Note: the PDK is modified. The flow below ran on IHP SG13G2 with a modified .lib file, in which the cells' delays, pin capacitances and power were randomly rescaled. The results are therefore not those of the original IHP SG13G2. The other PDK files (.lef, .gds, wire RC) are unchanged.

===== config.mk =====
export PLATFORM = ihp-sg13g2
export DESIGN_NAME = atm_ctrl_fsm
export DESIGN_NICKNAME = d
export VERILOG_FILES = /design/src/rtl/atm_pkg.sv /design/src/rtl/atm_pin_check.sv /design/src/rtl/atm_ctrl_fsm.sv
export SDC_FILE = /design/constraint.sdc
export NUM_CORES = 1
export LEC_CHECK = 0
export BUFFER_PORTS_ARGS = -buffer_cell sg13g2_buf_2
export CAP_MARGIN = 10
export CORE_MARGIN = 20
export CORE_UTILIZATION = 60
export DETAILED_ROUTE_END_ITERATION = 16
export GPL_ROUTABILITY_DRIVEN = 0
export GPL_TIMING_DRIVEN = 0
export LIB_FILES = /design/modified/sg13g2_stdcell_typ_1p20V_25C.lib
export PLACE_DENSITY = 0.91
export RECOVER_POWER = 50
export SLEW_MARGIN = 10
export SYNTH_ARGS = -nofsm -noshare
export SYNTH_HDL_FRONTEND = slang
export SYNTH_HIERARCHICAL = 1
export SYNTH_SLANG_ARGS = --single-unit

===== constraint.sdc =====
create_clock -name clk -period 3.8 [get_ports clk]
set_input_delay 0.38 -clock clk [delete_from_list [all_inputs] [get_ports clk]]
set_output_delay 0.38 -clock clk [all_outputs]
set_load 0.03 [all_outputs]

===== src/rtl/atm_pkg.sv =====
// Shared state encoding for the ATM session controller.
package atm_pkg;

  localparam int unsigned STATE_W = 3;

  typedef enum logic [STATE_W-1:0] {
    IDLE      = 3'd0,
    PIN_ENTRY = 3'd1,
    AMT_ENTRY = 3'd2,
    DISPENSE  = 3'd3,
    EJECT     = 3'd4,
    LOCKED    = 3'd5
  } atm_state_e;

endpackage


===== src/rtl/atm_pin_check.sv =====
// PIN comparator with a saturating wrong-attempt counter and registered error pulse.
module atm_pin_check #(
  parameter int unsigned           PIN_W     = 5,
  parameter logic [PIN_W-1:0]      PIN_CODE  = 5'b11010,
  parameter int unsigned           MAX_TRIES = 3
) (
  input  logic             clk_i,
  input  logic             rst_ni,
  input  logic             clr_i,
  input  logic             check_i,
  input  logic [PIN_W-1:0] pin_i,
  output logic             match_o,
  output logic             err_pulse_o,
  output logic             lockout_o
);

  localparam logic [3:0] MAX_T = 4'(MAX_TRIES);

  logic [3:0] tries_q, tries_d;
  logic       err_q, err_d;

  assign match_o     = (pin_i == PIN_CODE);
  assign err_pulse_o = err_q;
  // Independent of check_i so the caller can use it while deciding to check.
  assign lockout_o   = !match_o && (tries_q >= MAX_T - 4'd1);

  always_comb begin
    tries_d = tries_q;
    err_d   = 1'b0;
    if (clr_i) begin
      tries_d = '0;
    end else if (check_i && !match_o) begin
      err_d = 1'b1;
      if (tries_q < MAX_T) tries_d = tries_q + 4'd1;
    end
  end

  always_ff @(posedge clk_i) begin
    if (!rst_ni) begin
      tries_q <= '0;
      err_q   <= 1'b0;
    end else begin
      tries_q <= tries_d;
      err_q   <= err_d;
    end
  end

endmodule


===== src/rtl/atm_ctrl_fsm.sv =====
// ATM session controller: card, PIN, amount, dispense, eject, with lockout.
// Optional daily withdrawal cap enabled by defining ATM_DAILY_LIMIT_EN.
module atm_ctrl_fsm
  import atm_pkg::*;
#(
  parameter int unsigned      PIN_W       = 5,
  parameter logic [PIN_W-1:0] PIN_CODE    = 5'b11010,
  parameter int unsigned      AMT_W       = 8,
  parameter int unsigned      BAL_W       = 16,
  parameter int unsigned      INIT_BAL    = 1000,
  parameter int unsigned      MAX_TRIES   = 3,
  parameter int unsigned      DAILY_LIMIT = 500
) (
  input  logic               clk,
  input  logic               reset,
  input  logic               card_in,
  input  logic [PIN_W-1:0]   pin,
  input  logic               pin_valid,
  input  logic [AMT_W-1:0]   amount,
  input  logic               amt_valid,
  input  logic               cancel,
  input  logic               unlock,
  input  logic               day_clr,
  output logic [STATE_W-1:0] state,
  output logic               pin_err,
  output logic               amt_err,
  output logic               insufficient,
  output logic               limit_err,
  output logic               dispense,
  output logic [AMT_W-1:0]   dispense_amt,
  output logic               card_eject,
  output logic               locked,
  output logic [BAL_W-1:0]   balance
);

  atm_state_e       state_q, state_d;
  logic [BAL_W-1:0] bal_q, bal_d;
  logic [AMT_W-1:0] amt_q, amt_d;
  logic             amt_err_q, amt_err_d;
  logic             insuf_q, insuf_d;
  logic             lim_q, lim_d;
  logic             disp_q, eject_q, locked_q;
  logic             pin_clr, pin_chk, pin_match, pin_lockout;
  logic             over_limit;
  logic [BAL_W-1:0] req_ext, amt_ext;

  assign req_ext = BAL_W'(amount);
  assign amt_ext = BAL_W'(amt_q);

  atm_pin_check #(
    .PIN_W    (PIN_W),
    .PIN_CODE (PIN_CODE),
    .MAX_TRIES(MAX_TRIES)
  ) u_pin_check (
    .clk_i      (clk),
    .rst_ni     (reset),
    .clr_i      (pin_clr),
    .check_i    (pin_chk),
    .pin_i      (pin),
    .match_o    (pin_match),
    .err_pulse_o(pin_err),
    .lockout_o  (pin_lockout)
  );

`ifdef ATM_DAILY_LIMIT_EN
  localparam logic [BAL_W:0] LIMIT = (BAL_W+1)'(DAILY_LIMIT);
  logic [BAL_W-1:0] acc_q, acc_d;

  assign over_limit = ({1'b0, acc_q} + {1'b0, req_ext}) > LIMIT;

  // A same-cycle clear and dispense leaves only the new dispense counted.
  always_comb begin
    acc_d = acc_q;
    if (day_clr)                 acc_d = (state_q == DISPENSE) ? amt_ext : '0;
    else if (state_q == DISPENSE) acc_d = acc_q + amt_ext;
  end

  always_ff @(posedge clk) begin
    if (!reset) acc_q <= '0;
    else        acc_q <= acc_d;
  end
`else
  logic unused_cfg;
  assign over_limit = 1'b0;
  assign unused_cfg = ^{day_clr, BAL_W'(DAILY_LIMIT)};
`endif

  always_comb begin
    state_d   = state_q;
    bal_d     = bal_q;
    amt_d     = amt_q;
    amt_err_d = 1'b0;
    insuf_d   = 1'b0;
    lim_d     = 1'b0;
    pin_clr   = 1'b0;
    pin_chk   = 1'b0;
    case (state_q)
      IDLE: if (card_in) begin
        state_d = PIN_ENTRY;
        pin_clr = 1'b1;
      end
      PIN_ENTRY: begin
        if (cancel) begin
          state_d = EJECT;
        end else if (pin_valid) begin
          pin_chk = 1'b1;
          if (pin_match)        state_d = AMT_ENTRY;
          else if (pin_lockout) state_d = LOCKED;
        end
      end
      AMT_ENTRY: begin
        if (cancel) begin
          state_d = EJECT;
        end else if (amt_valid) begin
          if (amount == '0)         amt_err_d = 1'b1;
          else if (req_ext > bal_q) insuf_d   = 1'b1;
          else if (over_limit)      lim_d     = 1'b1;
          else begin
            amt_d   = amount;
            state_d = DISPENSE;
          end
        end
      end
      DISPENSE: begin
        bal_d   = bal_q - amt_ext;
        state_d = EJECT;
      end
      EJECT:  state_d = IDLE;
      LOCKED: if (unlock) begin
        state_d = IDLE;
        pin_clr = 1'b1;
      end
      default: state_d = IDLE;
    endcase
  end

  always_ff @(posedge clk) begin
    if (!reset) begin
      state_q   <= IDLE;
      bal_q     <= BAL_W'(INIT_BAL);
      amt_q     <= '0;
      amt_err_q <= 1'b0;
      insuf_q   <= 1'b0;
      lim_q     <= 1'b0;
      disp_q    <= 1'b0;
      eject_q   <= 1'b0;
      locked_q  <= 1'b0;
    end else begin
      state_q   <= state_d;
      bal_q     <= bal_d;
      amt_q     <= amt_d;
      amt_err_q <= amt_err_d;
      insuf_q   <= insuf_d;
      lim_q     <= lim_d;
      disp_q    <= (state_d == DISPENSE);
      eject_q   <= (state_d == EJECT);
      locked_q  <= (state_d == LOCKED);
    end
  end

  assign state        = state_q;
  assign balance      = bal_q;
  assign dispense_amt = amt_q;
  assign amt_err      = amt_err_q;
  assign insufficient = insuf_q;
  assign limit_err    = lim_q;
  assign dispense     = disp_q;
  assign card_eject   = eject_q;
  assign locked       = locked_q;

endmodule

===== ihp-sg13g2_excerpts/config.mk =====
# Excerpt of ihp-sg13g2/config.mk
# A value set with ?= is a default, which the design's own settings replace.
export DONT_USE_CELLS += \
sg13g2_lgcp_1 \
sg13g2_sighold \
sg13g2_slgcp_1 \
sg13g2_dfrbp_2
export CORE_MARGIN ?= 17.5
export PLACE_DENSITY ?= 0.65
export MIN_ROUTING_LAYER    ?= Metal2
export MAX_ROUTING_LAYER    ?= Metal5

===== ihp-sg13g2_excerpts/tech.lef =====
# Excerpt of ihp-sg13g2/lef/sg13g2_tech.lef
LAYER Metal1
  TYPE ROUTING ;
  DIRECTION HORIZONTAL ;
  PITCH 0.42 ;
  WIDTH 0.16 ;
END Metal1
LAYER Metal2
  TYPE ROUTING ;
  DIRECTION VERTICAL ;
  PITCH 0.48 ;
  WIDTH 0.20 ;
END Metal2
LAYER Metal3
  TYPE ROUTING ;
  DIRECTION HORIZONTAL ;
  PITCH 0.42 ;
  WIDTH 0.20 ;
END Metal3
LAYER Metal4
  TYPE ROUTING ;
  DIRECTION VERTICAL ;
  PITCH 0.48 ;
  WIDTH 0.20 ;
END Metal4
LAYER Metal5
  TYPE ROUTING ;
  DIRECTION HORIZONTAL ;
  PITCH 0.42 ;
  WIDTH 0.20 ;
END Metal5
# Excerpt of ihp-sg13g2/lef/sg13g2_stdcell.lef
SITE CoreSite
  CLASS CORE ;
  SIZE 0.48 BY 3.78 ;
END CoreSite

===== ihp-sg13g2_excerpts/setRC.tcl =====
# Excerpt of ihp-sg13g2/setRC.tcl
# Resistance in kohm and capacitance in pF, per um of wire. Final timing uses extracted values instead.
set_layer_rc -layer Metal2 -resistance 2.53519E-03 -capacitance 1.69121E-04
set_layer_rc -layer Metal3 -resistance 1.54329E-03 -capacitance 1.82832E-04
set_layer_rc -layer Metal4 -resistance 6.31424E-04 -capacitance 1.66454E-04
set_layer_rc -layer Metal5 -resistance 6.84051E-04 -capacitance 8.57431E-05
set_wire_rc -signal -resistance 2.07259E-03 -capacitance 1.73072E-04
set_wire_rc -clock -resistance 2.48603E-03 -capacitance 1.44812E-04

===== ihp-sg13g2_excerpts/modified/cells.lib =====
/* Modified .lib (not the original IHP SG13G2 values) */
/* An excerpt, not the whole library; the values are the modified ones that the flow read. Cells:
   for some kinds of gate, the type with the most total area after synthesis (run 1). Some cells of
   the worst setup path after synthesis (run 1) are included. Some of that path's arcs have their
   delay table, with only the index points near the path's slews and loads. Where several tables fit
   an arc's edges, the slowest sets its delay; tables that set no delay on this path are left out.
   Further tables are examples, with their first few index points only. Everything else is left out.
   */
/* /design/modified/sg13g2_stdcell_typ_1p20V_25C.lib (modified) */
library (sg13g2_stdcell_typ_1p20V_25C) {
  delay_model : table_lookup;
  capacitive_load_unit (1,pf);
  leakage_power_unit : "1pW";
  time_unit : "1ns";
  voltage_unit : "1V";
  nom_voltage : 1.2;
  power_lut_template (POWER_7x7ds1) {
    variable_1 : input_transition_time;
    variable_2 : total_output_net_capacitance;
  }
  lu_table_template (TIMING_DELAY_7x7ds1) {
    variable_1 : input_net_transition;
    variable_2 : total_output_net_capacitance;
  }
  power_lut_template (passive_POWER_7x1ds1) {
    variable_1 : input_transition_time;
  }
  cell (sg13g2_a21o_2) {
    area : 14.5152;
    pin (X) {
      direction : "output";
      function : "((A1*A2)+B1)";
      timing () {
        related_pin : "A1";
        timing_sense : positive_unate;
        timing_type : combinational;
        when : "!B1";
        cell_rise (TIMING_DELAY_7x7ds1) {
          index_1 ("0.0186, 0.0966");
          index_2 ("0.001, 0.0468");
          values ( \
            "0.113149, 0.214502", \
            "0.162454, 0.264579" \
          );
        }
      }
    }
    pin (A1) {
      direction : "input";
      capacitance : 0.00298569;
      rise_capacitance : 0.00295058;
      fall_capacitance : 0.00302081;
    }
    pin (A2) {
      direction : "input";
      capacitance : 0.00297915;
      rise_capacitance : 0.00300703;
      fall_capacitance : 0.00295127;
    }
    pin (B1) {
      direction : "input";
      capacitance : 0.00283099;
      rise_capacitance : 0.00287913;
      fall_capacitance : 0.00278284;
    }
  }
  cell (sg13g2_a21oi_1) {
    area : 9.072;
    cell_leakage_power : 130.504;
    pin (Y) {
      direction : "output";
      function : "!((A1*A2)+B1)";
    }
    pin (A1) {
      direction : "input";
      capacitance : 0.00310434;
      rise_capacitance : 0.0030755;
      fall_capacitance : 0.00313318;
    }
    pin (A2) {
      direction : "input";
      capacitance : 0.00314097;
      rise_capacitance : 0.00318869;
      fall_capacitance : 0.00309325;
    }
    pin (B1) {
      direction : "input";
      capacitance : 0.00296464;
      rise_capacitance : 0.00303726;
      fall_capacitance : 0.00289202;
    }
  }
  cell (sg13g2_a221oi_1) {
    area : 14.5152;
    pin (Y) {
      direction : "output";
      function : "!((A1*A2)+(B1*B2)+C1)";
      timing () {
        related_pin : "B2";
        timing_sense : negative_unate;
        timing_type : combinational;
        when : "(A1 * !A2 * B1 * !C1)";
        cell_rise (TIMING_DELAY_7x7ds1) {
          index_1 ("0.0186, 0.0966");
          index_2 ("0.001, 0.0234");
          values ( \
            "0.14061, 0.402039", \
            "0.17851, 0.442243" \
          );
        }
      }
    }
    pin (A1) {
      direction : "input";
      capacitance : 0.00305555;
      rise_capacitance : 0.00302949;
      fall_capacitance : 0.00308161;
    }
    pin (A2) {
      direction : "input";
      capacitance : 0.00309254;
      rise_capacitance : 0.00314228;
      fall_capacitance : 0.00304282;
    }
    pin (B1) {
      direction : "input";
      capacitance : 0.00301227;
      rise_capacitance : 0.0030037;
      fall_capacitance : 0.00302084;
    }
    pin (B2) {
      direction : "input";
      capacitance : 0.00311121;
      rise_capacitance : 0.00317781;
      fall_capacitance : 0.00304462;
    }
    pin (C1) {
      direction : "input";
      capacitance : 0.00294158;
      rise_capacitance : 0.00302137;
      fall_capacitance : 0.00286178;
    }
  }
  cell (sg13g2_and2_1) {
    area : 9.072;
    cell_leakage_power : 129.353;
    pin (X) {
      direction : "output";
      function : "(A*B)";
      timing () {
        related_pin : "A";
        timing_sense : positive_unate;
        timing_type : combinational;
        cell_rise (TIMING_DELAY_7x7ds1) {
          index_1 ("0.0186, 0.0966, 0.174");
          index_2 ("0.001, 0.0234, 0.039");
          values ( \
            "0.0815459, 0.166151, 0.219906", \
            "0.121139, 0.206941, 0.260603", \
            "0.147122, 0.23394, 0.287879" \
          );
        }
      }
      internal_power () {
        related_pin : "B";
        rise_power (POWER_7x7ds1) {
          index_1 ("0.0186, 0.0966, 0.174");
          index_2 ("0.001, 0.0234");
          values ( \
            "0.0119194, 0.0125333", \
            "0.0115434, 0.0120929", \
            "0.0114749, 0.011933" \
          );
        }
      }
    }
    pin (A) {
      direction : "input";
      capacitance : 0.00330533;
      rise_capacitance : 0.00330768;
      fall_capacitance : 0.00330296;
    }
    pin (B) {
      direction : "input";
      capacitance : 0.00329696;
      rise_capacitance : 0.00336635;
      fall_capacitance : 0.00322756;
    }
  }
  cell (sg13g2_buf_1) {
    area : 7.2576;
    cell_leakage_power : 124.658;
    pin (X) {
      direction : "output";
      function : "A";
      timing () {
        related_pin : "A";
        timing_sense : positive_unate;
        timing_type : combinational;
        cell_rise (TIMING_DELAY_7x7ds1) {
          index_1 ("0.0186, 0.0966");
          index_2 ("0.001, 0.0234, 0.039");
          values ( \
            "0.0750484, 0.174126, 0.239925", \
            "0.125291, 0.225334, 0.291241" \
          );
        }
      }
    }
    pin (A) {
      direction : "input";
      capacitance : 0.00344035;
      rise_capacitance : 0.00348495;
      fall_capacitance : 0.00339576;
    }
  }
  cell (sg13g2_dfrbpq_1) {
    area : 48.9888;
    cell_leakage_power : 474.78;
    pin (Q) {
      direction : "output";
      function : "IQ";
      timing () {
        related_pin : "CLK";
        timing_sense : non_unate;
        timing_type : rising_edge;
        cell_rise (TIMING_DELAY_7x7ds1) {
          index_1 ("0.0186, 0.0966");
          index_2 ("0.039, 0.0648, 0.108");
          values ( \
            "0.307252, 0.390621, 0.529289", \
            "0.351635, 0.434589, 0.57335" \
          );
        }
      }
    }
    pin (CLK) {
      direction : "input";
      capacitance : 0.00357289;
      rise_capacitance : 0.00383046;
      fall_capacitance : 0.00327238;
      internal_power () {
        rise_power (passive_POWER_7x1ds1) {
          index_1 ("0.0186, 0.0966");
          values ( \
            "0.0170121, 0.0164172" \
          );
        }
      }
    }
    pin (D) {
      direction : "input";
      capacitance : 0.00183131;
      rise_capacitance : 0.00181829;
      fall_capacitance : 0.00184434;
    }
    pin (RESET_B) {
      direction : "input";
      capacitance : 0.00656179;
      rise_capacitance : 0.0065746;
      fall_capacitance : 0.00655111;
    }
    ff (IQ,IQN) {
      clear : "RESET_B'";
      clocked_on : "CLK";
      next_state : "D";
    }
  }
  cell (sg13g2_inv_1) {
    area : 5.4432;
    cell_leakage_power : 42.8422;
    pin (Y) {
      direction : "output";
      function : "!(A)";
      timing () {
        related_pin : "A";
        timing_sense : negative_unate;
        timing_type : combinational;
        cell_rise (TIMING_DELAY_7x7ds1) {
          index_1 ("0.0186, 0.0966, 0.174");
          index_2 ("0.001, 0.0234");
          values ( \
            "0.0242663, 0.100178", \
            "0.0470034, 0.150307", \
            "0.058362, 0.190015" \
          );
        }
      }
    }
    pin (A) {
      direction : "input";
      capacitance : 0.0029248;
      rise_capacitance : 0.00297758;
      fall_capacitance : 0.00287202;
    }
  }
  cell (sg13g2_mux2_1) {
    area : 18.144;
    cell_leakage_power : 219.242;
    pin (X) {
      direction : "output";
      function : "(!S*A0)+(S*A1)";
      timing () {
        related_pin : "S";
        timing_sense : negative_unate;
        timing_type : combinational;
        when : "(A0 * !A1)";
        cell_fall (TIMING_DELAY_7x7ds1) {
          index_1 ("0.0186, 0.0966, 0.174");
          index_2 ("0.001, 0.0234, 0.039");
          values ( \
            "0.167714, 0.247668, 0.291381", \
            "0.20811, 0.287976, 0.331838", \
            "0.233852, 0.313575, 0.357617" \
          );
        }
      }
      internal_power () {
        related_pin : "S";
        rise_power (POWER_7x7ds1) {
          index_1 ("0.0186, 0.0966, 0.174");
          index_2 ("0.001, 0.0234, 0.039");
          values ( \
            "0.00980291, 0.010214, 0.0102437", \
            "0.00970426, 0.0100945, 0.0101575", \
            "0.00967057, 0.00998431, 0.0100508" \
          );
        }
      }
    }
    pin (A0) {
      direction : "input";
      capacitance : 0.00417083;
      rise_capacitance : 0.00423451;
      fall_capacitance : 0.00410712;
    }
    pin (A1) {
      direction : "input";
      capacitance : 0.00432692;
      rise_capacitance : 0.00439035;
      fall_capacitance : 0.00426348;
    }
    pin (S) {
      direction : "input";
      capacitance : 0.00757546;
      rise_capacitance : 0.00764488;
      fall_capacitance : 0.00750604;
    }
  }
  cell (sg13g2_nand2b_1) {
    area : 9.072;
    cell_leakage_power : 126.046;
    pin (Y) {
      direction : "output";
      function : "!(!A_N*B)";
      timing () {
        related_pin : "B";
        timing_sense : negative_unate;
        timing_type : combinational;
        cell_fall (TIMING_DELAY_7x7ds1) {
          index_1 ("0.174, 0.3294, 0.6408");
          index_2 ("0.001, 0.0234, 0.039");
          values ( \
            "0.0739174, 0.194854, 0.261606", \
            "0.0921273, 0.244775, 0.319706", \
            "0.116497, 0.322673, 0.414914" \
          );
        }
      }
    }
    pin (A_N) {
      direction : "input";
      capacitance : 0.0022646;
      rise_capacitance : 0.00229482;
      fall_capacitance : 0.00223438;
    }
    pin (B) {
      direction : "input";
      capacitance : 0.00305562;
      rise_capacitance : 0.00317515;
      fall_capacitance : 0.00293611;
    }
  }
  cell (sg13g2_nor2_1) {
    area : 7.2576;
    cell_leakage_power : 69.6557;
    pin (Y) {
      direction : "output";
      function : "!(A+B)";
      timing () {
        related_pin : "B";
        timing_sense : negative_unate;
        timing_type : combinational;
        cell_fall (TIMING_DELAY_7x7ds1) {
          index_1 ("0.0966, 0.174, 0.3294");
          index_2 ("0.001, 0.0234, 0.039");
          values ( \
            "0.0449244, 0.124572, 0.163479", \
            "0.0567253, 0.160323, 0.206116", \
            "0.071624, 0.213781, 0.272798" \
          );
        }
      }
    }
    pin (A) {
      direction : "input";
      capacitance : 0.00456102;
      rise_capacitance : 0.00451827;
      fall_capacitance : 0.00460377;
    }
    pin (B) {
      direction : "input";
      capacitance : 0.00437859;
      rise_capacitance : 0.00448915;
      fall_capacitance : 0.00426801;
    }
  }
  cell (sg13g2_o21ai_1) {
    area : 9.072;
    cell_leakage_power : 113.976;
    pin (Y) {
      direction : "output";
      function : "!((A1+A2)*B1)";
      timing () {
        related_pin : "A1";
        timing_sense : negative_unate;
        timing_type : combinational;
        cell_rise (TIMING_DELAY_7x7ds1) {
          index_1 ("0.0186, 0.0966, 0.174");
          index_2 ("0.001, 0.0234, 0.039");
          values ( \
            "0.0614942, 0.205737, 0.304505", \
            "0.0877204, 0.235549, 0.334578", \
            "0.104773, 0.261064, 0.360455" \
          );
        }
      }
    }
    pin (A1) {
      direction : "input";
      capacitance : 0.0034727;
      rise_capacitance : 0.00356811;
      fall_capacitance : 0.00337729;
    }
    pin (A2) {
      direction : "input";
      capacitance : 0.00344082;
      rise_capacitance : 0.00363337;
      fall_capacitance : 0.00324827;
    }
    pin (B1) {
      direction : "input";
      capacitance : 0.00330592;
      rise_capacitance : 0.00339861;
      fall_capacitance : 0.00321323;
    }
  }
  cell (sg13g2_or3_2) {
    area : 14.5152;
    cell_leakage_power : 117.566;
    pin (X) {
      direction : "output";
      function : "(A+B+C)";
      timing () {
        related_pin : "A";
        timing_sense : positive_unate;
        timing_type : combinational;
        cell_rise (TIMING_DELAY_7x7ds1) {
          index_1 ("0.0186, 0.0966, 0.174");
          index_2 ("0.001, 0.0468, 0.078");
          values ( \
            "0.0819156, 0.162939, 0.211258", \
            "0.13007, 0.21187, 0.26005", \
            "0.16457, 0.248601, 0.296641" \
          );
        }
      }
    }
    pin (A) {
      direction : "input";
      capacitance : 0.00274083;
      rise_capacitance : 0.00274962;
      fall_capacitance : 0.00273203;
    }
    pin (B) {
      direction : "input";
      capacitance : 0.00267283;
      rise_capacitance : 0.00270971;
      fall_capacitance : 0.00263595;
    }
    pin (C) {
      direction : "input";
      capacitance : 0.00254051;
      rise_capacitance : 0.0026447;
      fall_capacitance : 0.00243633;
    }
  }
  cell (sg13g2_tiehi) {
    area : 7.2576;
    cell_leakage_power : 59.2274;
    pin (L_HI) {
      direction : "output";
      function : "1";
    }
  }
  cell (sg13g2_xnor2_1) {
    area : 14.5152;
    cell_leakage_power : 173.343;
    pin (Y) {
      direction : "output";
      function : "!(A^B)";
      timing () {
        related_pin : "A";
        timing_sense : non_unate;
        timing_type : combinational;
        cell_rise (TIMING_DELAY_7x7ds1) {
          index_1 ("0.0186, 0.0966, 0.174");
          index_2 ("0.001, 0.0234");
          values ( \
            "0.0609236, 0.208785", \
            "0.0917703, 0.244813", \
            "0.110933, 0.275931" \
          );
        }
      }
    }
    pin (A) {
      direction : "input";
      capacitance : 0.0059591;
      rise_capacitance : 0.00599428;
      fall_capacitance : 0.00592392;
    }
    pin (B) {
      direction : "input";
      capacitance : 0.00539361;
      rise_capacitance : 0.00541619;
      fall_capacitance : 0.00537103;
    }
  }
}

The following results are with the modified .lib, not the original.
Word-level counts from Yosys, hierarchy flattened
Index checks and enable logic that the tools add are counted.
{ "totals": {"ram_bits": 0, "mem_count": 0, "rom_bits": 0, "output_inout_bits": 34, "latch_bits": 0, "elab_cells": 59, "reg_bits": 37, "inputBits": 21} }
{ "op_classes": {"reduce_logical": 10, "eq_ne": 8, "bitwise": 6, "shift": 0, "multipliers": 0, "mux": 20, "order_cmp": 3, "n_addsub": 2, "n_div": 0} }
{ "ops": {"columns": ["operator", "n"], "rows": [
  ["3-bit two-way mux", 10],
  ["8-bit by 16-bit > comparator with 1-bit output", 1],
  ["16-bit by 8-bit subtractor with 16-bit output", 1],
  ["3-bit case mux with 5 select lines", 1],
  ["3-bit by 2-bit == test with 1-bit output (second input constant)", 3],
  ["3-bit == test (second input constant)", 3],
  ["8-bit logical NOT", 1],
  ["1-bit two-way mux", 8],
  ["1-bit NOT", 6],
  ["5-bit == test (second input constant)", 1],
  ["5-bit AND reduction", 1],
  ["5-bit OR reduction", 1],
  ["4-bit by 1-bit adder with 4-bit output (second input constant)", 1],
  ["4-bit by 2-bit >= comparator with 1-bit output (second input constant)", 1],
  ["4-bit by 2-bit less-than comparator with 1-bit output (second input constant)", 1],
  ["4-bit OR reduction", 1],
  ["3-bit by 1-bit == test with 1-bit output (second input constant)", 1],
  ["3-bit logical NOT", 1],
  ["1-bit logical AND", 2],
  ["1-bit case mux with 2 select lines", 1],
  ["2-bit AND reduction", 1],
  ["2-bit OR reduction", 1],
  ["1-bit logical NOT", 1]
]} }

Depth between registers and ports, before layout
Gate-level depths: netlist (run 1).
{ "depth": {"depth_word": 9, "depth_mapped": 9, "depth_no_buf": 9} }

By module
Netlist (run 1), hierarchy kept.
{ "modules_own_cells": {"columns": ["mod", "seq_area_each_um2", "cells_each", "instances", "area_each_um2"], "rows": [
  ["atm_ctrl_fsm", 1567.6, 243, 1, 3753.8],
  ["atm_pin_check", 244.9, 23, 1, 413.7]
]} }

Least setup slack after synthesis (run 1)
OpenSTA, ideal clock, no wires.
{ "synth_path": {"path_type": "register -> register", "from": "reg bal_q[1], in the netlist balance[1]", "to": "reg bal_q[9], in the netlist balance[9]", "required_time_ns": 3.655, "path_stages_with_launch": 8, "path_buffers": 0, "arrival_ns": 1.846, "period_less_slack_ns": 1.991, "path_slack_ns": 1.809, "setup_ns": 0.145, "path_cell_list": "dfrbpq_1 -> nand2b_1 -> a221oi_1 -> nor2_1 -> a221oi_1 -> a21o_2 -> a21o_2 -> mux2_1"} }
{ "synth_via": {"elab_chain_cells": 1} }
{ "synth_lines": {"columns": ["item", "line_no", "text"], "rows": [
  ["start, declared", "atm_ctrl_fsm.sv:37", "logic [BAL_W-1:0] bal_q, bal_d;"],
  ["start signal, assigned", "atm_ctrl_fsm.sv:140", "bal_q <= BAL_W'(INIT_BAL);"],
  ["start signal, assigned", "atm_ctrl_fsm.sv:150", "bal_q <= bal_d;"],
  ["16-bit by 8-bit subtractor with 16-bit output", "atm_ctrl_fsm.sv:125", "bal_d = bal_q - amt_ext;"]
]} }
No other way between the ends.
A chain may end at the register's enable or synchronous reset.

Worst setup path in the final report (run 1)
{ "layout_path": {"from": "reg bal_q[7], in the netlist balance[7]", "to": "reg amt_q[1], in the netlist dispense_amt[1]"} }
{ "layout_via": {"elab_chain_cells": 3} }
{ "layout_lines": {"columns": ["item", "line_no", "text"], "rows": [
  ["8-bit by 16-bit > comparator with 1-bit output", "atm_ctrl_fsm.sv:116", "else if (req_ext > bal_q) insuf_d = 1'b1;"],
  ["1-bit NOT (no source line)", null, null],
  ["5-bit AND reduction (no source line)", null, null],
  ["end signal, assigned", "atm_ctrl_fsm.sv:151", "amt_q <= amt_d;"],
  ["end, declared", "atm_ctrl_fsm.sv:38", "logic [AMT_W-1:0] amt_q, amt_d;"]
]} }
No other way between the ends.

Use of the excerpt's cells after synthesis (run 1)
{ "synth_cell_usage": {"columns": ["lib_cell", "n", "total_area_um2"], "rows": [
  ["dfrbpq_1", 37, 1812.6],
  ["mux2_1", 15, 272.2],
  ["and2_1", 21, 190.5],
  ["nand2b_1", 20, 181.4],
  ["xnor2_1", 12, 174.2],
  ["nor2_1", 23, 166.9],
  ["a21oi_1", 12, 108.9],
  ["o21ai_1", 11, 99.8],
  ["a221oi_1", 6, 87.1],
  ["inv_1", 10, 54.4],
  ["a21o_2", 2, 29.0],
  ["buf_1", 4, 29.0],
  ["or3_2", 2, 29.0],
  ["tiehi", 2, 14.5],
  ["types not in the excerpt (22)", 89, 917.9],
  ["total", 266, 4167.5]
]} }

Slew, load and delay along the worst setup path after synthesis (run 1)
OpenSTA, ideal clock, no wires.
{ "synth_launch": {"path_type": "register -> register", "launch_clk_at_ns": 0.0000} }
{ "synth_arcs": {"columns": ["lib_cell", "arc", "edge_in_out", "input_transition_ns", "fanout", "output_load_pF", "cell_delay_ns"], "rows": [
  ["dfrbpq_1", "CLK to Q", "rise to rise", 0.0000, 7, 0.0527, 0.3410],
  ["nand2b_1", "B to Y", "rise to fall", 0.2558, 2, 0.0061, 0.1151],
  ["a221oi_1", "B2 to Y", "fall to rise", 0.0753, 3, 0.0097, 0.2700],
  ["nor2_1", "B to Y", "rise to fall", 0.2542, 2, 0.0084, 0.1052],
  ["a221oi_1", "B1 to Y", "fall to rise", 0.0774, 5, 0.0187, 0.3614],
  ["a21o_2", "A2 to X", "rise to rise", 0.3913, 5, 0.0145, 0.2940],
  ["a21o_2", "A1 to X", "rise to rise", 0.0725, 2, 0.0108, 0.1690],
  ["mux2_1", "S to X", "rise to fall", 0.0566, 1, 0.0018, 0.1904]
]} }
{ "synth_capture": {"arrival_ns": 1.8461, "required_time_ns": 3.6552, "path_slack_ns": 1.8090} }

The following results are with the modified .lib, not the original.
==> results.json, run 1 <==
{
  "status": "completed",
  "path_class": "reg2reg",
  "tns_ns": 0,
  "drv_fanout": 0,
  "nets": 394,
  "routed_wl_mm": 8.58,
  "fin_skew_ns": 0.0112,
  "hold_path.class": "in2reg",
  "setup_viol": 0,
  "vdd_drop_max_uv": 2160,
  "path_max_fanout": 8,
  "max-cap-violations": 0,
  "cts_max_path_buffers": 2,
  "final_cells": 374,
  "clk-insertion-delay-late_ns": 0.41,
  "power_switching_uw": 139,
  "hold_viol": 0,
  "pwr-share-seq": 0.727,
  "synth_flop_cell": "dfrbpq_1",
  "fmax_mhz": 408,
  "synth_top_area_share": 0.435,
  "stdcell_area_um2": 5060,
  "switching_share": 0.128,
  "drive_gt1_frac": 0.123,
  "core_um2": 6590,
  "drt_iter0_drc": 112,
  "rsz0062_at_grt": "false",
  "cts_made_buffers": 9,
  "cp-start-kind": "flop",
  "synth.distinct_cells": 36,
  "crit_required_ns": 4.08,
  "r2r-start": "balance[7]$_SDFFE_PN1P_",
  "pwr_density_cell_nw_per_um2": 216,
  "vias": 2131,
  "detailed_place.area_um2": 4960,
  "ys_top_cells_by_area": "dfrbpq_1 (43%), mux2_1 (6.5%), and2_1 (4.6%)",
  "min_from": "reset",
  "clkTransAtPathRegs_ns": 0.08,
  "n_antenna_cell": 0,
  "power.internal_uw": 952,
  "grt.overflow.total": 0,
  "postCtsHoldBufs": 0,
  "worstSetupEndpointType": "flop",
  "die_x_um": 123,
  "synth_common_cells": "dfrbpq_1 (37), nor2_1 (23), and2_1 (21), nand2b_1 (20), nand2_1 (19)",
  "fp.dieH_um": 123,
  "port_buffers": 52,
  "cts_resized": 0,
  "antenna_found_initial": 0,
  "syn_avg_cell_area_um2": 15.7,
  "dp_cells": 362,
  "fillers": 315,
  "viasPerCell": 5.70,
  "grt_pass1_vias": 2114,
  "io_pins": 55,
  "tightest_slew_ns": 0.575,
  "drtAntennaViolNets": 0,
  "slew_violations": 0,
  "post-cts-setup-buffers": 0,
  "min_period_ns": 2.45,
  "nWellTaps": 0,
  "clock_power_share": 0.231,
  "core.rowCount": 21,
  "cts_tree": "built",
  "syn_to_final_growth_pct": 21.5,
  "seq_area_frac_synth": 0.435,
  "cts_root_buf": "buf_4",
  "dp_hpwl_mm": 6.70,
  "power.leakage_uw": 0.116,
  "synth_area_um2": 4170,
  "yosysMostFrequentCell": "dfrbpq_1",
  "slew_headroom": 0.771,
  "synth_seq_cells": 37,
  "setup.worst_path.start": "balance[7]$_SDFFE_PN1P_",
  "post-route-drc-count": 0,
  "grt_pass1_wl_mm": 13.5,
  "clock-sinks": 37,
  "synth_top_area_cell": "dfrbpq_1",
  "die_area_um2": 15200,
  "grt_use_total": 0.0786,
  "start_util": 0.632,
  "wl_per_cell_um": 22.9,
  "grt_start_max_net_pins": 9,
  "power.combinational.fraction": 0.042,
  "post-route-period-util": 0.645,
  "arrival_ns": 2.73,
  "dr.pass1.iters": 4,
  "syn_inst": 266,
  "yosysWarnings": 4,
  "htree_levels": 3
}
==> per-stage QoR <==
step	worst slack, ns	util	total power [uW]	hold WS, ns
floorplan	1.81	-	834	0.315
global placement	1.66	0.742	852	0.328
detailed placement	1.31	0.752	855	0.332
CTS	1.41	0.776	1100	0.186
global route	1.18	0.768	1120	0.180
finish	1.35	0.768	1090	0.211
==> final timing paths <==
kind,endpoint,slack [ns],depth (start not counted)
worst min-delay path,u_pin_check/tries_q[1]$_SDFFE_PP0P_,0.21,3
worst max-delay path,dispense_amt[1]$_SDFFE_PN0P_,1.35,10
worst min register to register,u_pin_check/tries_q[2]$_SDFFE_PP0P_,0.35,1
worst max register to register,dispense_amt[1]$_SDFFE_PN0P_,1.35,10
==> area by class of cell <==
cell class,instances,area [um^2],share of cell area
multi-input combinational,210,2230,0.441
timing repair buffer,61,484,0.0957
sequential,37,1810,0.358
buffer,6,47.2,0.00932
inverter,10,54.4,0.0107
tie,38,276,0.0545
clock buffer,12,158,0.0312
==> cells in the final DEF, fill, tap and decap left out, types with 5 or more instances in the layout <==
| cell type | n |
|---|---|
| mux2_1 | 15 |
| nand4_1 | 5 |
| nor4_1 | 6 |
| buf_1 | 42 |
| tiehi | 37 |
| nand2b_1 | 20 |
| buf_4 | 9 |
| nor2b_1 | 11 |
| nand3_1 | 7 |
| xnor2_1 | 12 |
| a21oi_1 | 12 |
| and2_1 | 21 |
| buf_2 | 28 |
| inv_1 | 10 |
| a221oi_1 | 6 |
| nor3_1 | 5 |
| o21ai_1 | 11 |
| nand2_1 | 19 |
| dfrbpq_1 | 37 |
| nor2_1 | 23 |
| a21o_1 | 5 |
==> cell families (layout without fill, tap and decap cells) <==
| kind of cell | Yosys count | after routing | share of synthesized area |
|---|---|---|---|
| other cells | 3 | 38 | 0.00522 |
| simple gates | 140 | 140 | 0.313 |
| compound gates | 40 | 40 | 0.104 |
| xor+xnor | 14 | 14 | 0.0488 |
| flops | 37 | 37 | 0.435 |
| mux | 16 | 16 | 0.0701 |
| buf+inv | 16 | 89 | 0.0244 |
==> flip-flops by register name, indices dropped and copies added (netlist names) <==
register and flops:
u_pin_check/err_pulse_o 1, balance 16, locked 1, dispense 1, dispense_amt 8, state 3
card_eject 1, amt_err 1, insufficient 1, u_pin_check/tries_q 4
==> power by group through the flow <==
stage | Sequential [uW] | Clock (uW) | Combinational [uW]
floorplan | 811 | 0 | 22.9
global placement | 810 | 0 | 42.0
detailed placement | 810 | 0 | 45.1
CTS | 793 | 259 | 45.5
global route | 791 | 275 | 50.3
finish | 793 | 252 | 46.1
==> routing by layer <==
metal,GRT usage,routed length (um),up-vias
Metal5,0,29,-
Metal4,0,253,2
Metal3,0.120,3590,53
Metal2,0.204,4710,945
Metal1,-,-,1131
==> critical path, stage by stage (launching register included) <==
cell and delay [ns]:
dfrbpq_1 0.25, buf_1 0.30, xnor2_1 0.17, nand4_1 0.14, a21o_1 0.18, o21ai_1 0.16, a21oi_1 0.15, buf_2 0.17
buf_1 0.39, mux2_2 0.30, and2_1 0.10
Note: power is estimated with default switching activity, not from simulation.
==> run 2: changes to the inputs <==
- CORE_UTILIZATION: 60 -> 55
- PLACE_DENSITY: 0.91 -> 0.84
- clock period: 3.8 -> 2.4 ns (I/O delays scaled with it)
The following results are with the modified .lib, not the original.
==> results.json, run 2 (synthesized netlist as in run 1, its figures left out) <==
{
  "wl_per_cell_um": 22.1,
  "r2r_setup_slack_ns": 0.19,
  "drv_fanout": 0,
  "tightest_slew_ns": 0.487,
  "routed_wl_mm": 8.32,
  "metal2Wirelength_mm": 4.28,
  "cts_tree": "built",
  "dp_hpwl_mm": 6.57,
  "die_x_um": 127,
  "antenna_found_initial": 0,
  "hold_viol": 0,
  "port_buffers": 52,
  "io_pins": 55,
  "crit_slowest_cell": "buf_1",
  "r2r-start": "balance[7]$_SDFFE_PN1P_",
  "nWellTaps": 0,
  "setup.worst_path.start": "balance[7]$_SDFFE_PN1P_",
  "nets": 396,
  "grt_pass1_vias": 2063,
  "register_area_um2": 1810,
  "rr_worst_depth": 10,
  "vdd_drop_max_uv": 7140,
  "max-cap-violations": 0,
  "slowest_delay_ns": 0.28,
  "place_ws_ns": 0.0868,
  "final_common_cell": "buf_1",
  "worstSetupEndpointType": "flop",
  "htree_levels": 3,
  "crit_top_cell": "buf_2",
  "fillers": 390,
  "clock-sinks": 37,
  "post-route-util": 0.703,
  "post-route-drc-count": 0,
  "dr_wl_metal3_mm": 3.63,
  "multiInputGateArea_um2": 2230,
  "dr.pass1.iters": 4,
  "crit_buf_inv": 3,
  "drtAntennaViolNets": 0,
  "crit_required_ns": 2.67,
  "cp-start-kind": "flop",
  "post-route-period-util": 0.921,
  "start_util": 0.577,
  "vias": 2103,
  "clkTransAtPathRegs_ns": 0.08,
  "wl_metal4_um": 411,
  "path_class": "reg2reg",
  "drive_gt1_frac": 0.125,
  "fmax_mhz": 452,
  "n_antenna_cell": 0,
  "min_period_ns": 2.21,
  "clk-insertion-delay-late_ns": 0.41,
  "syn_to_final_growth_pct": 21.9,
  "tns_ns": 0,
  "cts_made_buffers": 9,
  "crit_chain": "buf_1, xnor2_1, nand4_1, a21o_1, o21ai_1, a21oi_1, buf_2, buf_2, mux2_1, and2_1",
  "grt_pass1_wl_mm": 13.0,
  "cts_max_path_buffers": 2,
  "arrival_ns": 2.48,
  "final_cells": 376,
  "slew_violations": 0,
  "status": "completed",
  "hold_path.class": "in2reg",
  "final_cell_mix": "buf_1 (43), dfrbpq_1 (37), tiehi (37), buf_2 (29), nor2_1 (23)",
  "slew_headroom": 0.806,
  "viasPerCell": 5.59,
  "final.setup.worst_slack_ns": 0.190,
  "rsz0062_at_grt": "false",
  "dp_cells": 362,
  "path_max_fanout": 8,
  "setup_viol": 0,
  "cp.depth": 10,
  "power.leakage_uw": 0.151,
  "die_area_um2": 16100,
  "fp.dieH_um": 127,
  "core_um2": 7220,
  "min_from": "reset",
  "drt_iter0_drc": 99,
  "cts_root_buf": "buf_4",
  "grt_start_max_net_pins": 9,
  "fin_skew_ns": 0.00848,
  "grt_use_total": 0.0743,
  "core.rowCount": 22,
  "grt.overflow.total": 0,
  "pwr_density_cell_nw_per_um2": 340,
  "whs_path_depth": 3,
  "largest_reg_flops": 16,
  "cp_top_family": "buffers and inverters"
}
==> run 2: cell types whose count changed in the layout (fill, tap and decap cells not counted), sizes merged <==
| cell | before | now |
|---|---|---|
| buf | 79 | 81 |
==> run 2: layer usage <==
layer,up-vias,global-route usage,part of all wire
Metal2,901,0.193,0.51
Metal4,0,0.00177,0.049
Metal1,1135,-,-
Metal5,-,0,0
Metal3,67,0.113,0.44
==> run 2: worst reg2reg max path, stage by stage, from the launching register on <==
cell      delay, ns
dfrbpq_1       0.26
buf_1          0.28
xnor2_1        0.16
nand4_1        0.14
a21o_1         0.17
o21ai_1        0.16
a21oi_1        0.14
buf_2          0.17
buf_2          0.26
mux2_1         0.23
and2_1         0.12
==> run 2: final timing paths <==
kind	endpoint
worst max-delay path	dispense_amt[3]$_SDFFE_PN0P_
worst min-delay path	u_pin_check/tries_q[1]$_SDFFE_PP0P_
worst max register to register	dispense_amt[3]$_SDFFE_PN0P_
worst min register to register	u_pin_check/tries_q[2]$_SDFFE_PP0P_
==> run 2: cell type report <==
class,instances,area share
plain buffers,6,0.00929
clock buffers,12,0.0311
inverters,10,0.0107
multi-input cells,210,0.439
flip-flops and latches,37,0.357
tie cells,38,0.0543
repair buffers,63,0.0986
==> run 2: timing repair <==
item | 4_1_cts | 5_1_grt
hold buffers | 0 | 0
endpoints found under the setup margin | 0 | 12
resized for setup | 0 | 1
setup buffers | 0 | 2
==> run 2: where the power goes <==
part	switching, uW	total, uW	internal [uW]
Combinational	43.9	72.7	28.7
Sequential	2.09	1260	1250
Clock	174	399	225
==> run 2: stage by stage <==
stage	total power, uW	hold slack, ns	area (um^2)
floorplan	1320	0.315	4420
global placement	1350	0.328	4890
detailed placement	1350	0.335	4960
CTS	1740	0.0477	5120
global route	1770	0.0571	5080
finish	1730	0.0814	5080
==> run 3: changes to the inputs <==
- CORE_UTILIZATION: 55 -> 45
- PLACE_DENSITY: 0.84 -> 0.71
- RECOVER_POWER: 50 -> 25
The following results are with the modified .lib, not the original.
==> results.json, run 3 (synthesized netlist as in run 1, its figures left out) <==
{
  "status": "completed",
  "clock_power_share": 0.235,
  "arrival_ns": 2.48,
  "grt_pass1_wl_mm": 13.1,
  "cts_made_buffers": 9,
  "hold_viol": 0,
  "detailed_place.area_um2": 4960,
  "tightest_slew_ns": 0.505,
  "drv_fanout": 0,
  "power.combinational.fraction": 0.042,
  "max-cap-violations": 0,
  "whs_path_depth": 3,
  "clk-insertion-delay-late_ns": 0.42,
  "cts_tree": "built",
  "metal2Wirelength_mm": 4.35,
  "fmax_mhz": 452,
  "fillers": 498,
  "drtAntennaViolNets": 0,
  "cp-start-kind": "flop",
  "hold_path.class": "in2reg",
  "clkTransAtPathRegs_ns": 0.07,
  "pwr-share-seq": 0.724,
  "multiInputGateArea_um2": 2230,
  "setup_viol": 0,
  "nets": 395,
  "final.setup.worst_slack_ns": 0.189,
  "power.internal_uw": 1510,
  "htree_levels": 3,
  "r2r-start": "balance[7]$_SDFFE_PN1P_",
  "post-route-period-util": 0.921,
  "drt_iter0_drc": 75,
  "routed_wl_mm": 8.53,
  "path_class": "reg2reg",
  "cts_root_buf": "buf_4",
  "final_common_cell": "buf_2",
  "final_cell_mix": "buf_2 (45), dfrbpq_1 (37), tiehi (37), buf_1 (26), nor2_1 (23)",
  "grt.overflow.total": 0,
  "power_switching_uw": 227,
  "dr.pass1.iters": 4,
  "crit_required_ns": 2.67,
  "wl_metal4_um": 223,
  "n_antenna_cell": 0,
  "postCtsHoldBufs": 0,
  "tns_ns": 0,
  "core_um2": 8710,
  "cts_max_path_buffers": 2,
  "switching_share": 0.131,
  "worstSetupEndpointType": "flop",
  "grt_use_total": 0.0659,
  "hold_end": "u_pin_check/tries_q[1]$_SDFFE_PP0P_",
  "slew_headroom": 0.799,
  "start_util": 0.479,
  "fp.dieH_um": 136,
  "post-route-drc-count": 0,
  "holdWs_ns": 0.0678,
  "min_period_ns": 2.21,
  "syn_to_final_growth_pct": 22.4,
  "dr_wl_metal3_mm": 3.96,
  "pwr_density_cell_nw_per_um2": 340,
  "grt_start_max_net_pins": 9,
  "slew_violations": 0,
  "largest_reg_flops": 16,
  "place_ws_ns": 0.0447,
  "fin_skew_ns": 0.0104,
  "die_x_um": 136,
  "vias": 2043,
  "rsz0062_at_grt": "false",
  "path_max_fanout": 8,
  "grt_pass1_vias": 2112,
  "register_area_um2": 1810,
  "post-route-util": 0.586,
  "core.rowCount": 24,
  "rr_worst_depth": 10,
  "dp_hpwl_mm": 6.57,
  "drive_gt1_frac": 0.168,
  "vdd_drop_max_uv": 2480,
  "antenna_found_initial": 0,
  "min_from": "reset",
  "stdcell_area_um2": 5100,
  "nWellTaps": 0,
  "io_pins": 55,
  "r2r-end": "dispense_amt[6]$_SDFFE_PN0P_",
  "viasPerCell": 5.45,
  "port_buffers": 52,
  "die_area_um2": 18600,
  "power.leakage_uw": 0.246,
  "wl_per_cell_um": 22.7,
  "clock-sinks": 37,
  "r2r_setup_slack_ns": 0.19
}
run 3: changes by cell type in the layout (fill, tap and decap cells not counted), sizes merged:
cell and change:
buf -1
run 3: worst max-delay path by stage:
stage                                  startpoint                      endpoint  slack (ns)  cells past startpoint
after global routing      balance[7]$_SDFFE_PN1P_  dispense_amt[6]$_SDFFE_PN0P_        0.05                     10
after CTS                 balance[7]$_SDFFE_PN1P_  dispense_amt[6]$_SDFFE_PN0P_        0.04                     10
final                     balance[7]$_SDFFE_PN1P_  dispense_amt[6]$_SDFFE_PN0P_        0.19                     10
after detailed placement  balance[7]$_SDFFE_PN1P_  dispense_amt[1]$_SDFFE_PN0P_        0.04                     10
after global placement    balance[1]$_SDFFE_PN0P_      balance[10]$_SDFFE_PN0P_        0.21                      7
after floorplan           balance[1]$_SDFFE_PN0P_       balance[9]$_SDFFE_PN1P_        0.41                      7
run 3: worst max-delay path, stage by stage, from the launching register on:
cell and delay (ns):
dfrbpq_1 0.26, buf_1 0.28, xnor2_1 0.16, nand4_1 0.13
a21o_1 0.17, o21ai_1 0.15, a21oi_1 0.13, buf_2 0.16
buf_2 0.27, mux2_1 0.23, and2_1 0.13
run 3: per-stage QoR:
| stage | instances | power, uW |
|---|---|---|
| finish | 375 | 1730 |
| global route | 375 | 1770 |
| CTS | 374 | 1740 |
| detailed placement | 362 | 1350 |
| global placement | 353 | 1350 |
| floorplan | 301 | 1320 |
run 3: area by class of cell:
type	instances	share of cell area
inverters	10	0.0107
multi-input cells	210	0.437
repair buffers	62	0.102
plain buffers	6	0.00925
flip-flops and latches	37	0.355
clock buffers	12	0.0309
tie cells	38	0.0541
run 3: metal layers:
layer | track usage | up-vias | part of all wire
Metal5 | 0 | - | 0
Metal4 | 0.00258 | 0 | 0.026
Metal3 | 0.109 | 27 | 0.46
Metal2 | 0.158 | 883 | 0.51
Metal1 | - | 1133 | -
run 3: timing repair:
action / 4_1_cts / 5_1_grt
resized for setup: 0 / 1
endpoints found under the setup margin: 0 / 12
setup buffers: 0 / 1
run 3: power groups by stage:
stage | logic [uW] | registers [uW] | clock network, uW
after detailed placement | 71.5 | 1280 | 0
final | 72.1 | 1260 | 407
after global routing | 79.3 | 1250 | 441
after floorplan | 36.3 | 1280 | 0
after CTS | 72.0 | 1250 | 417
after global placement | 67.4 | 1280 | 0
